**src/rtl/ram_bist_pkg.sv**
```systemverilog
// ============================================================================
// ram_bist_pkg : shared state encoding and default RAM geometry for the BIST
// Revision     : 1.0
// ============================================================================
`default_nettype none

package ram_bist_pkg;
  localparam int DEF_ADDR_WIDTH = 2;
  localparam int DEF_DATA_WIDTH = 4;

  typedef enum logic [2:0] {
    S_WAIT  = 3'd0,
    S_IDLE  = 3'd1,
    S_WRITE = 3'd2,
    S_READ  = 3'd3,
    S_DRAIN = 3'd4,
    S_DONE  = 3'd5
  } bist_state_e;
endpackage

`default_nettype wire

```
**src/rtl/ram_bist_cmp.sv**
```systemverilog
// ============================================================================
// ram_bist_cmp : registered read-back compare, saturating error count and
//                first-failing-address capture
// Revision     : 1.0
// ============================================================================
`default_nettype none

module ram_bist_cmp
  import ram_bist_pkg::*;
#(
  parameter int ADDR_WIDTH = DEF_ADDR_WIDTH,
  parameter int DATA_WIDTH = DEF_DATA_WIDTH
) (
  input  logic                  clk,
  input  logic                  reset,
  input  logic                  clear,
  input  logic                  valid,
  input  logic [ADDR_WIDTH-1:0] addr,
  input  logic [DATA_WIDTH-1:0] expected,
  input  logic [DATA_WIDTH-1:0] dout,
  output logic                  mismatch,
  output logic [ADDR_WIDTH:0]   err_count,
  output logic [ADDR_WIDTH-1:0] first_fail_addr
);
  localparam logic [ADDR_WIDTH:0] MAX_ERR = {1'b1, {ADDR_WIDTH{1'b0}}};

  assign mismatch = valid && (dout != expected);

  always_ff @(posedge clk) begin
    if (reset || clear) begin
      err_count       <= '0;
      first_fail_addr <= '0;
    end else if (mismatch) begin
      if (err_count == '0)
        first_fail_addr <= addr;
      if (err_count != MAX_ERR)
        err_count <= err_count + 1'b1;
    end
  end
endmodule

`default_nettype wire

```
**src/rtl/ram_bist_ctrl.sv**
```systemverilog
// ============================================================================
// ram_bist_ctrl : write-seeded-pattern / read-compare BIST for a small RAM
// Revision      : 1.0
// ============================================================================
`default_nettype none

module ram_bist_ctrl
  import ram_bist_pkg::*;
#(
  parameter int ADDR_WIDTH   = DEF_ADDR_WIDTH,
  parameter int DATA_WIDTH   = DEF_DATA_WIDTH,
  parameter int STARTUP_WAIT = 4
) (
  input  logic                  clk,
  input  logic                  reset,
  input  logic                  start,
  input  logic [DATA_WIDTH-1:0] seed,
  output logic                  mem_sel,
  output logic [ADDR_WIDTH-1:0] mem_addr,
  output logic [DATA_WIDTH-1:0] mem_din,
  input  logic [DATA_WIDTH-1:0] mem_dout,
  output logic                  ready,
  output logic                  busy,
  output logic                  done,
  output logic                  pass,
  output logic [ADDR_WIDTH:0]   err_count,
  output logic [ADDR_WIDTH-1:0] first_fail_addr
);
  localparam int                    WAIT_W    = (STARTUP_WAIT > 1) ? $clog2(STARTUP_WAIT) : 1;
  localparam logic [WAIT_W-1:0]     WAIT_LAST = WAIT_W'(STARTUP_WAIT - 1);
  localparam logic [ADDR_WIDTH-1:0] LAST_ADDR = '1;

  bist_state_e           state;
  logic [WAIT_W-1:0]     wait_cnt;
  logic [ADDR_WIDTH-1:0] addr;
  logic [ADDR_WIDTH-1:0] next_addr;
  logic [DATA_WIDTH-1:0] seed_q;
  logic                  rd_valid;
  logic [ADDR_WIDTH-1:0] rd_addr;
  logic                  clear;
  logic                  mismatch;
  logic [DATA_WIDTH-1:0] exp_data;

  function automatic logic [DATA_WIDTH-1:0] pattern(input logic [DATA_WIDTH-1:0] s,
                                                    input logic [ADDR_WIDTH-1:0] a);
    return s + DATA_WIDTH'(a);
  endfunction

  assign next_addr = addr + 1'b1;
  assign clear     = (state == S_IDLE) && start;
  assign exp_data  = pattern(seed_q, rd_addr);

  always_ff @(posedge clk) begin
    if (reset) begin
      state    <= S_WAIT;
      wait_cnt <= '0;
      addr     <= '0;
      seed_q   <= '0;
      rd_valid <= 1'b0;
      rd_addr  <= '0;
      mem_sel  <= 1'b0;
      mem_addr <= '0;
      mem_din  <= '0;
      ready    <= 1'b0;
      busy     <= 1'b0;
      done     <= 1'b0;
      pass     <= 1'b0;
    end else begin
      done     <= 1'b0;
      rd_valid <= 1'b0;
      case (state)
        S_WAIT: begin
          if (wait_cnt == WAIT_LAST) begin
            ready <= 1'b1;
            state <= S_IDLE;
          end else begin
            wait_cnt <= wait_cnt + 1'b1;
          end
        end
        S_IDLE: begin
          mem_sel <= 1'b0;
          if (start) begin
            // First write is presented in the very next cycle
            seed_q   <= seed;
            pass     <= 1'b0;
            busy     <= 1'b1;
            addr     <= '0;
            mem_sel  <= 1'b1;
            mem_addr <= '0;
            mem_din  <= seed;
            state    <= S_WRITE;
          end
        end
        S_WRITE: begin
          if (addr == LAST_ADDR) begin
            addr     <= '0;
            mem_sel  <= 1'b0;
            mem_addr <= '0;
            mem_din  <= '0;
            state    <= S_READ;
          end else begin
            addr     <= next_addr;
            mem_addr <= next_addr;
            mem_din  <= pattern(seed_q, next_addr);
          end
        end
        S_READ: begin
          rd_valid <= 1'b1;
          rd_addr  <= addr;
          if (addr == LAST_ADDR) begin
            addr     <= '0;
            mem_addr <= '0;
            state    <= S_DRAIN;
          end else begin
            addr     <= next_addr;
            mem_addr <= next_addr;
          end
        end
        S_DRAIN: begin
          // The last compare lands on this edge, so fold it into pass directly
          busy  <= 1'b0;
          done  <= 1'b1;
          pass  <= (err_count == '0) && !mismatch;
          state <= S_DONE;
        end
        S_DONE: begin
          state <= S_IDLE;
        end
        default: begin
          state <= S_WAIT;
        end
      endcase
    end
  end

  ram_bist_cmp #(
    .ADDR_WIDTH(ADDR_WIDTH),
    .DATA_WIDTH(DATA_WIDTH)
  ) u_cmp (
    .clk            (clk),
    .reset          (reset),
    .clear          (clear),
    .valid          (rd_valid),
    .addr           (rd_addr),
    .expected       (exp_data),
    .dout           (mem_dout),
    .mismatch       (mismatch),
    .err_count      (err_count),
    .first_fail_addr(first_fail_addr)
  );
endmodule

`default_nettype wire

```
**config.mk**
```make
export PLATFORM = ihp-sg13g2
export DESIGN_NAME = ram_bist_ctrl
export DESIGN_NICKNAME = d
export VERILOG_FILES = /design/src/rtl/ram_bist_pkg.sv /design/src/rtl/ram_bist_cmp.sv /design/src/rtl/ram_bist_ctrl.sv
export SDC_FILE = /design/constraint.sdc
export NUM_CORES = 1
export LEC_CHECK = 0
export BUFFER_PORTS_ARGS = -buffer_cell sg13g2_buf_2
export CAP_MARGIN = 20
export CORE_UTILIZATION = 30
export CTS_BUF_LIST = sg13g2_buf_8
export DETAILED_ROUTE_END_ITERATION = 6
export HOLD_SLACK_MARGIN = 0.05
export SLEW_MARGIN = 20
export SYNTH_ARGS = -nofsm -noshare
export SYNTH_HDL_FRONTEND = slang
export SYNTH_SLANG_ARGS = --single-unit
```
**constraint.sdc**
```tcl
create_clock -name clk -period 2.6 [get_ports clk]
set_clock_uncertainty 0.05 [all_clocks]
set_input_delay 0.13 -clock clk [delete_from_list [all_inputs] [get_ports clk]]
set_output_delay 0.13 -clock clk [all_outputs]
set_load 0.01 [all_outputs]
```
==> impl_metrics.ini, run 1 <==
[place]
hpwl_mm = 4.30
globalplace.congestion = 0.457
post-place-ws_ps = 1190
portBuffers = 26

[yosys]
yosysUniqueCellTypes = 33
syn_area_mm2 = 0.00307
yosys.area.top_type = dfrbpq_1
synth.area.top_cells = dfrbpq_1, a21oi_1, o21ai_1
yosysSeqAreaShare_pct = 44.6
yosys_warnings = 1
synth_seq_cells = 28
netlist_instances = 208
synth_top_area_share_pct = 44.6
syn-mean-instance-area_um2 = 14.8

[final_layout]
final_common_cell = a21oi_1
multi_input_area_mm2 = 0.00154
insertedDiodeCount = 0
final_nets = 280
n_fill_cell = 662
drive_gt1_share_pct = 13.5
regArea_mm2 = 0.00137
final_cell_mix = a21oi_1, dfrbpq_1, tiehi
area_growth_syn_to_layout_pct = 17.2

[worst_setup_path]
crit_type = reg2reg
cp.required_ps = 2570
path_buf_inv = 2
arrival_ps = 1420
cp_top_family = simple AND/OR/NAND/NOR gates
endpoint_kind = flip-flop
startpoint_type = flip-flop
crit_path_max_fanout = 8
cp_slowest_cell = dfrbpq_1
cpPeakStageDelay_ps = 230
crit_chain = buf_1 -> inv_1 -> and4_1 -> nor4_2 -> a21oi_2 -> or4_1 -> a21oi_1

[routing]
dr.first_iter.drc_count = 92
routed_wl_mm = 5.43
final_antenna_net_count = 0
maxUsedRoutingLayer = Metal4
wl_metal2_mm = 3.20
wl_metal3_mm = 2.21
wl_metal4_um = 28
wire_per_inst_um = 20.3
drc_errors = 0
via_per_inst = 5.60
drt-pass1-iter-count = 4
num_vias = 1495

[clock_network]
hold_buffers = 0
cts_resized = 0
cts_tree = built
cts_buffers = 5
post-cts-setup-buffers = 0
cts_sinks = 28
h-tree-depth = 2
clk_pin_slew_ps = 30
cts_root_buffer = buf_8
clock_latency_ps = 150
cts_buffer_depth = 2

[global_routing]
antenna_found_initial = 0
grt_pass1_wl_mm = 8.58
groute.usage.overall_pct = 4.10
grt_pass1_vias = 1457
grt-ovfl-total = 0
grt_max_degree = 9

[run_status]
outcome = finished clean

[power_and_ir_drop]
p_sw_uw = 289
ir_drop_mv = 1.47
combPwrFrac_pct = 21.4
power.share.switching_pct = 23.5
finalPower_uw = 1230
p_seq_share_pct = 58.8
power.leakage_uw = 0.403
p_clk_share_pct = 19.9
power.density_mw_per_mm2 = 340
p_int_uw = 937

[timing]
drv_slew = 0
setup_slack_ps = 1160
tns_ps = 0
maxSlewHeadroom_pct = 88.0
drv_fanout = 0
fmax_mhz = 693
finalWorstPathRequiredPeriod_ps = 1440
period_share_pct = 55.5
setup_viol = 0
worst_slew_pin_slew_ps = 301
hold_viol = 0
rsz0062_at_grt = no

[floorplan]
nWellTaps = 0
die-area_mm2 = 0.0186
pin_count = 27
initial_core_util_pct = 31.0
core_mm2 = 0.00991
dieWidth_um = 136
die_height_um = 136
num_rows = 26

[worst_hold_path]
hp-class = in2reg

[flow_run]
max-cap-violations = 0
-- kinds of logic (layout without fill, tap and decap cells) --
| family | Yosys count | in the layout | synth area share [%] |
|---|---|---|---|
| compound gates | 57 | 57 | 17.7 |
| flops | 28 | 28 | 44.6 |
| mux | 4 | 4 | 2.36 |
| simple gates | 93 | 93 | 27.6 |
| xor+xnor | 5 | 5 | 2.36 |
| buf+inv | 20 | 52 | 5.14 |
| other cells | 1 | 28 | 0.236 |
-- power by group through the flow --
stage,clock (uW),sequential (uW),combinational [uW]
2_1_floorplan,0,724,183
3_3_place_gp,0,723,261
3_5_place_dp,0,727,263
4_1_cts,250,721,264
5_1_grt,267,728,297
6_report,243,720,262
-- cell type report --
class	instances	share of cell area, %
Multi-Input combinational cell	159	42.7
Sequential cell	28	38.1
Timing Repair Buffer	38	8.97
Tie cell	28	5.64
Clock buffer	5	3.27
Inverter	9	1.36
-- cell usage after synthesis --
library cell / n
a21oi_1: 29
dfrbpq_1: 28
nand2_1: 21
o21ai_1: 21
nor2_1: 10
and2_1: 9
inv_1: 9
nand3_1: 9
nand2b_1: 8
nor2b_1: 8
or2_1: 8
buf_1: 6
nor3_1: 5
mux2_1: 4
nand3b_1: 4
xnor2_1: 4
buf_2: 3
a21o_1: 2
a21oi_2: 2
a22oi_1: 2
and4_1: 2
nor4_1: 2
or3_1: 2
a221oi_1: 1
buf_4: 1
buf_8: 1
nand4_1: 1
nor2_2: 1
nor4_2: 1
or2_2: 1
or4_1: 1
tiehi: 1
xor2_1: 1
-- metrics by stage --
step,instances,instance area [um2],utilization (%),hold WS [ps]
finish,267,3600,36.4,90.4
global route,267,3600,36.4,92.2
CTS,267,3600,36.4,84.6
detailed placement,262,3480,35.2,239
global placement,262,3480,35.2,230
floorplan,235,3270,-,186
-- registers in the layout (all words and copies together) (netlist names), 2 cells and up --
name                   flops
u_cmp.first_fail_addr      2
seed_q                     4
state                      3
u_cmp.err_count            3
rd_addr                    2
mem_din                    4
addr                       2
wait_cnt                   2
-- final timing paths --
path                          start                              end  slack (ps)  cells past startpoint
max reg2reg  seed_q[1]$_SDFFE_PP0P_  u_cmp.err_count[0]$_SDFFE_PP0P_        1160                      7
max          seed_q[1]$_SDFFE_PP0P_  u_cmp.err_count[0]$_SDFFE_PP0P_        1160                      7
min reg2reg       pass$_SDFFE_PP0P_                pass$_SDFFE_PP0P_         240                      2
min                           reset              rd_valid$_SDFF_PP0_          90                      2
-- layer usage --
layer	vias up	global-route usage (%)
Metal1	824	-
Metal2	663	10.7
Metal3	8	6.18
Metal4	0	0
Metal5	-	0
-- worst reg2reg max path, delay by kind of cell (launching register included) --
kind	cells	stage delay (ps)
AO/OA/AOI/OAI	2	230
buffers and inverters	2	310
flip-flops	1	230
AND/OR/NAND/NOR	3	500
Power figures use the tool's default switching activity.
==> inputs of run 2 (changes only) <==
- clock period: 2.6 -> 1.24 ns (I/O delays scaled with it)
==> run 2 against run 1 <==
Against the previous run: hold slack better by 86 ps; largest cell class unchanged; via count is 1.2% higher; sequential share of layout area down 1.9 points; largest power group unchanged; combinational power up 120%; clock-buffer cell count is the same; register-to-register slack got worse by 1100 ps; clock power increased by 110%.
==> impl_metrics.ini, run 2 (synthesis gave the netlist of run 1 again) <==
[clock_network]
clk_pin_slew_ps = 30
clock_latency_ps = 140
cts_root_buffer = buf_8
cts_sinks = 28
h-tree-depth = 2
cts_buffers = 5
cts_tree = built
cts_buffer_depth = 2

[global_routing]
grt_max_degree = 9
grt_pass1_vias = 1573
grt_pass1_wl_mm = 8.99
groute.usage.overall_pct = 4.27
antenna_found_initial = 0
grt-ovfl-total = 0

[power_and_ir_drop]
ir_drop_mv = 6.60
power.leakage_uw = 0.392
power.density_mw_per_mm2 = 680

[floorplan]
core_mm2 = 0.00991
die_height_um = 136
die-area_mm2 = 0.0186
nWellTaps = 0
initial_core_util_pct = 31.0
pin_count = 27
num_rows = 26
dieWidth_um = 136

[timing]
fmax_mhz = 817
period_share_pct = 98.7
drv_slew = 0
worst_slew_pin_slew_ps = 269
hold_viol = 0
rsz0062_at_grt = yes
setup_viol = 0
maxSlewHeadroom_pct = 89.3
drv_fanout = 0
finalWorstPathRequiredPeriod_ps = 1220
hold-worst-slack_ps = 176

[place]
hpwl_mm = 4.35
portBuffers = 26
globalplace.congestion = 0.455
place_area_mm2 = 0.00354
dpl.cell_count = 269

[routing]
via_per_inst = 5.38
wl_metal3_mm = 2.24
drt-pass1-iter-count = 4
wl_metal2_mm = 3.14
num_vias = 1513
drc_errors = 0
wl_metal4_um = 56
wire_per_inst_um = 19.3
routed_wl_mm = 5.43
dr.first_iter.drc_count = 79
final_antenna_net_count = 0

[worst_setup_path]
endpoint_kind = flip-flop
arrival_ps = 1200
startpoint_type = flip-flop
cp-endpoint = u_cmp.first_fail_addr[1]$_SDFFE_PP0P_
r2r-end = u_cmp.first_fail_addr[1]$_SDFFE_PP0P_
r2r_cells = 7
critPathLaunch = rd_addr[1]$_SDFFE_PP0P_
crit_path_max_fanout = 8
crit_type = reg2reg
cp.required_ps = 1220
r2r_start = rd_addr[1]$_SDFFE_PP0P_
reg2reg_slack_ps = 20

[final_layout]
final_common_cell = buf_2
multi_input_area_mm2 = 0.00157
finish.utilization_pct = 38.3
regArea_mm2 = 0.00137
insertedDiodeCount = 0
instances_no_fill = 281
largestRegisters = mem_din x4, seed_q x4
final_cell_mix = buf_2, tiehi, dfrbpq_1
final_nets = 294
fin_area_mm2 = 0.00379
n_fill_cell = 666
drive_gt1_share_pct = 16.0
area_growth_syn_to_layout_pct = 23.4

[flow_run]
max-cap-violations = 0

[worst_hold_path]
hp-class = in2reg

[run_status]
outcome = finished clean
==> run 2: changes by cell type in the layout (fill, tap and decap cells not counted), sizes merged <==
cell and change:
buf +9, dlygate4sd3 +5
==> run 2: per-layer routing <==
layer,vias up,share of wire [%],track usage [%]
Metal3,10,41,6.59
Metal2,648,58,11.0
Metal4,0,1.0,0
Metal5,-,0,0
Metal1,855,-,-
==> run 2: critical path: stages (launching register included) <==
cell	delay, ps
dfrbpq_2	180
xor2_1	90
buf_2	110
and4_1	100
nor4_2	150
a21oi_2	160
nor2_2	100
mux2_1	170
==> run 2: worst min path at each step <==
| stage | start | end | slack, ps | cells after the start |
|---|---|---|---|---|
| after floorplan | seed[0] | seed_q[0]$_SDFFE_PP0P_ | 120 | 2 |
| after global placement | reset | ready$_SDFFE_PP0P_ | 170 | 2 |
| after detailed placement | reset | ready$_SDFFE_PP0P_ | 180 | 2 |
| after CTS | start | mem_sel$_SDFFE_PP0P_ | 160 | 4 |
| after global routing | start | mem_sel$_SDFFE_PP0P_ | 180 | 4 |
| final | start | mem_sel$_SDFFE_PP0P_ | 180 | 4 |
==> run 2: area by class of cell <==
type / count / share of cell area, %
tie: 28 / 5.36
inverter: 9 / 1.29
sequential: 28 / 36.2
timing repair buffer: 52 / 12.5
multi-input combinational: 159 / 41.5
clock buffer: 5 / 3.11
==> run 2: repair_timing <==
action                                  in CTS  in global routing
hold endpoints to repair                     7                  0
pin swaps                                    9                  5
gates cloned                                 0                  0
endpoints found under the setup margin       6                  8
setup buffers                                2                  0
hold buffers                                 5                  0
gates resized for setup                      3                  4
==> run 2: metrics by stage <==
| step | total power, uW | setup TNS (ps) | worst slack [ps] |
|---|---|---|---|
| floorplan | 1900 | 0 | 73.5 |
| global placement | 2070 | 0 | 25.5 |
| detailed placement | 2080 | -76.7 | -28.0 |
| CTS | 2610 | 0 | 12.0 |
| global route | 2730 | -253 | -54.7 |
| finish | 2580 | 0 | 16.5 |
==> run 2: power breakdown <==
| group | total (uW) | switching, uW | internal [uW] |
|---|---|---|---|
| sequential | 1510 | 74.6 | 1440 |
| combinational | 566 | 318 | 248 |
| clock | 503 | 205 | 298 |
==> inputs of run 3 (changes only) <==
- ABC_AREA: unset -> 1
- GPL_TIMING_DRIVEN: unset -> 0
- SLEW_MARGIN: 20 -> unset
==> run 3 against run 2 <==
Against the previous run: synthesized area decreased by 11%; total power increased by 6.6%; worst setup slack improved by 18 ps; global-route usage decreased by 0.13 points; via count decreased by 10%; final cell count decreased by 6.8%.
==> impl_metrics.ini, run 3 <==
[routing]
drt-pass1-iter-count = 4
wire_per_inst_um = 19.1
via_per_inst = 5.19
wl_metal2_mm = 2.87
final_antenna_net_count = 0
dr.first_iter.drc_count = 57
wl_metal4_um = 47
wl_metal3_mm = 2.10
num_vias = 1360
drc_errors = 0
maxUsedRoutingLayer = Metal4
routed_wl_mm = 5.01

[clock_network]
clock_latency_ps = 150
clk_pin_slew_ps = 30
cts_root_buffer = buf_8
h-tree-depth = 2
cts_buffer_depth = 2
hold_buffers = 0
cts_sinks = 28
cts_tree = built
cts_buffers = 5

[power_and_ir_drop]
power.density_mw_per_mm2 = 799
finalPower_uw = 2750
ir_drop_mv = 7.52
power.leakage_uw = 0.335

[yosys]
ys.flop_type = dfrbpq_1
syn-mean-instance-area_um2 = 14.3
yosysUniqueCellTypes = 20
synth_seq_cells = 28
yosys.area.top_type = dfrbpq_1
yosysSeqAreaShare_pct = 50.0
syn_area_mm2 = 0.00274
synth_top_area_share_pct = 50.0
synth.area.top_cells = dfrbpq_1, a21oi_1, nand2_1
synth_common_cells = a21oi_1, nand2_1, dfrbpq_1
netlist_instances = 192
yosys_warnings = 1

[worst_setup_path]
cp_top_family = simple AND/OR/NAND/NOR gates
r2r_cells = 9
endpoint_kind = flip-flop
crit_chain = nand2_2 -> o21ai_1 -> xnor2_1 -> xnor2_1 -> nand2_2 -> buf_1 -> nand4_1 -> nand2_1 -> nor2_2
cpPeakStageDelay_ps = 190
arrival_ps = 1190
reg2reg_slack_ps = 30
cp_slowest_cell = dfrbpq_2
cp.required_ps = 1220
path_buf_inv = 1
r2r-end = u_cmp.first_fail_addr[1]$_SDFFE_PP0P_
startpoint_type = flip-flop
crit_path_max_fanout = 5
r2r_start = rd_addr[0]$_SDFFE_PP0P_
crit_type = reg2reg

[final_layout]
insertedDiodeCount = 0
largestRegisters = mem_din x4, seed_q x4
final_common_cell = a21oi_1
area_growth_syn_to_layout_pct = 25.4
instances_no_fill = 262
final_nets = 275
final_cell_mix = a21oi_1, nand2_1, tiehi
drive_gt1_share_pct = 21.4

[timing]
worst_slew_pin_slew_ps = 215
drv_fanout = 0
rsz0062_at_grt = yes
fmax_mhz = 830
tns_ps = 0
maxSlewHeadroom_pct = 91.4
finalWorstPathRequiredPeriod_ps = 1210
drv_slew = 0
setup_viol = 0
setup_slack_ps = 35.0
hold_viol = 0
period_share_pct = 97.2

[place]
hpwl_mm = 3.89
portBuffers = 26
globalplace.congestion = 0.474
post-place-ws_ps = -11.3
dpl.cell_count = 248

[global_routing]
grt_pass1_wl_mm = 7.91
grt_pass1_vias = 1407
grt-ovfl-total = 0
antenna_found_initial = 0
grt_max_degree = 9
groute.usage.overall_pct = 4.14

[worst_hold_path]
hp-class = in2reg
min_delay_worst_endpoint = seed_q[2]$_SDFFE_PP0P_
hold_start = seed[2]
min_path_cells = 3

[floorplan]
core_mm2 = 0.00862
die_height_um = 131
die-area_mm2 = 0.0171
nWellTaps = 0
initial_core_util_pct = 31.8
pin_count = 27
num_rows = 24
dieWidth_um = 131

[flow_run]
max-cap-violations = 0

[run_status]
outcome = finished clean
==> run 3: area by class of cell <==
type                       count  area, um2
fill                         560       5180
sequential                    28       1380
multi-input combinational    134       1240
timing repair buffer          38        325
tie                           28        203
inverter                      27        156
clock buffer                   5        118
buffer                         2       14.5
==> run 3: logic make-up (layout without fill, tap and decap cells) <==
logic type             Yosys count  count (layout)  synth area share, %
AND/OR/NAND/NOR                 77              77                 22.9
flip-flops                      28              28                 50.0
other                            1              28                0.265
buffers and inverters           29              72                 5.95
AO/OA/AOI/OAI                   47              47                 15.6
XOR/XNOR                        10              10                 5.29
==> run 3: how the worst max path moves through the flow <==
stage / start / end / slack [ps] / cells past startpoint
after detailed placement: state[1]$_SDFFE_PP0P_ / mem_din[0]$_SDFFE_PP0P_ / -10 / 8
after global placement: state[1]$_SDFFE_PP0P_ / mem_din[1]$_SDFFE_PP0P_ / -10 / 8
after floorplan: seed_q[0]$_SDFFE_PP0P_ / u_cmp.first_fail_addr[0]$_SDFFE_PP0P_ / 130 / 9
after CTS: seed_q[1]$_SDFFE_PP0P_ / u_cmp.err_count[1]$_SDFFE_PP0P_ / 10 / 13
after global routing: rd_addr[1]$_SDFFE_PP0P_ / u_cmp.first_fail_addr[1]$_SDFFE_PP0P_ / -70 / 13
final: rd_addr[0]$_SDFFE_PP0P_ / u_cmp.first_fail_addr[1]$_SDFFE_PP0P_ / 30 / 9
==> run 3: layer usage <==
layer | vias to the layer above | GRT usage (%)
Metal2 | 582 | 10.4
Metal1 | 760 | -
Metal3 | 18 | 6.65
Metal5 | - | 0
Metal4 | 0 | 0
==> run 3: power breakdown <==
part	total [uW]	switching, uW	internal (uW)
Sequential	1550	85.0	1460
Clock	520	221	298
Combinational	680	416	264
Total	2750	722	2030
==> run 3: worst reg2reg max path, delay by kind of cell, from the launching register on <==
kind,cells,stage delay [ps]
AND/OR/NAND/NOR,5,340
AO/OA/AOI/OAI,1,170
XOR/XNOR,2,250
buffers and inverters,1,90
flip-flops,1,190
==> run 3: what timing repair did <==
item                                    CTS  global route
endpoints found under the setup margin    8            16
pin swaps                                 1            10
gates resized for setup                   2            18
setup buffers                             0             9
==> run 3: through the flow <==
step	instance area (um2)	util, %	hold slack (ps)
2_1_floorplan	2940	-	148
3_3_place_gp	3180	36.8	237
3_5_place_dp	3200	37.1	236
4_1_cts	3320	38.5	81.0
5_1_grt	3440	39.9	82.8
6_report	3440	39.9	85.7
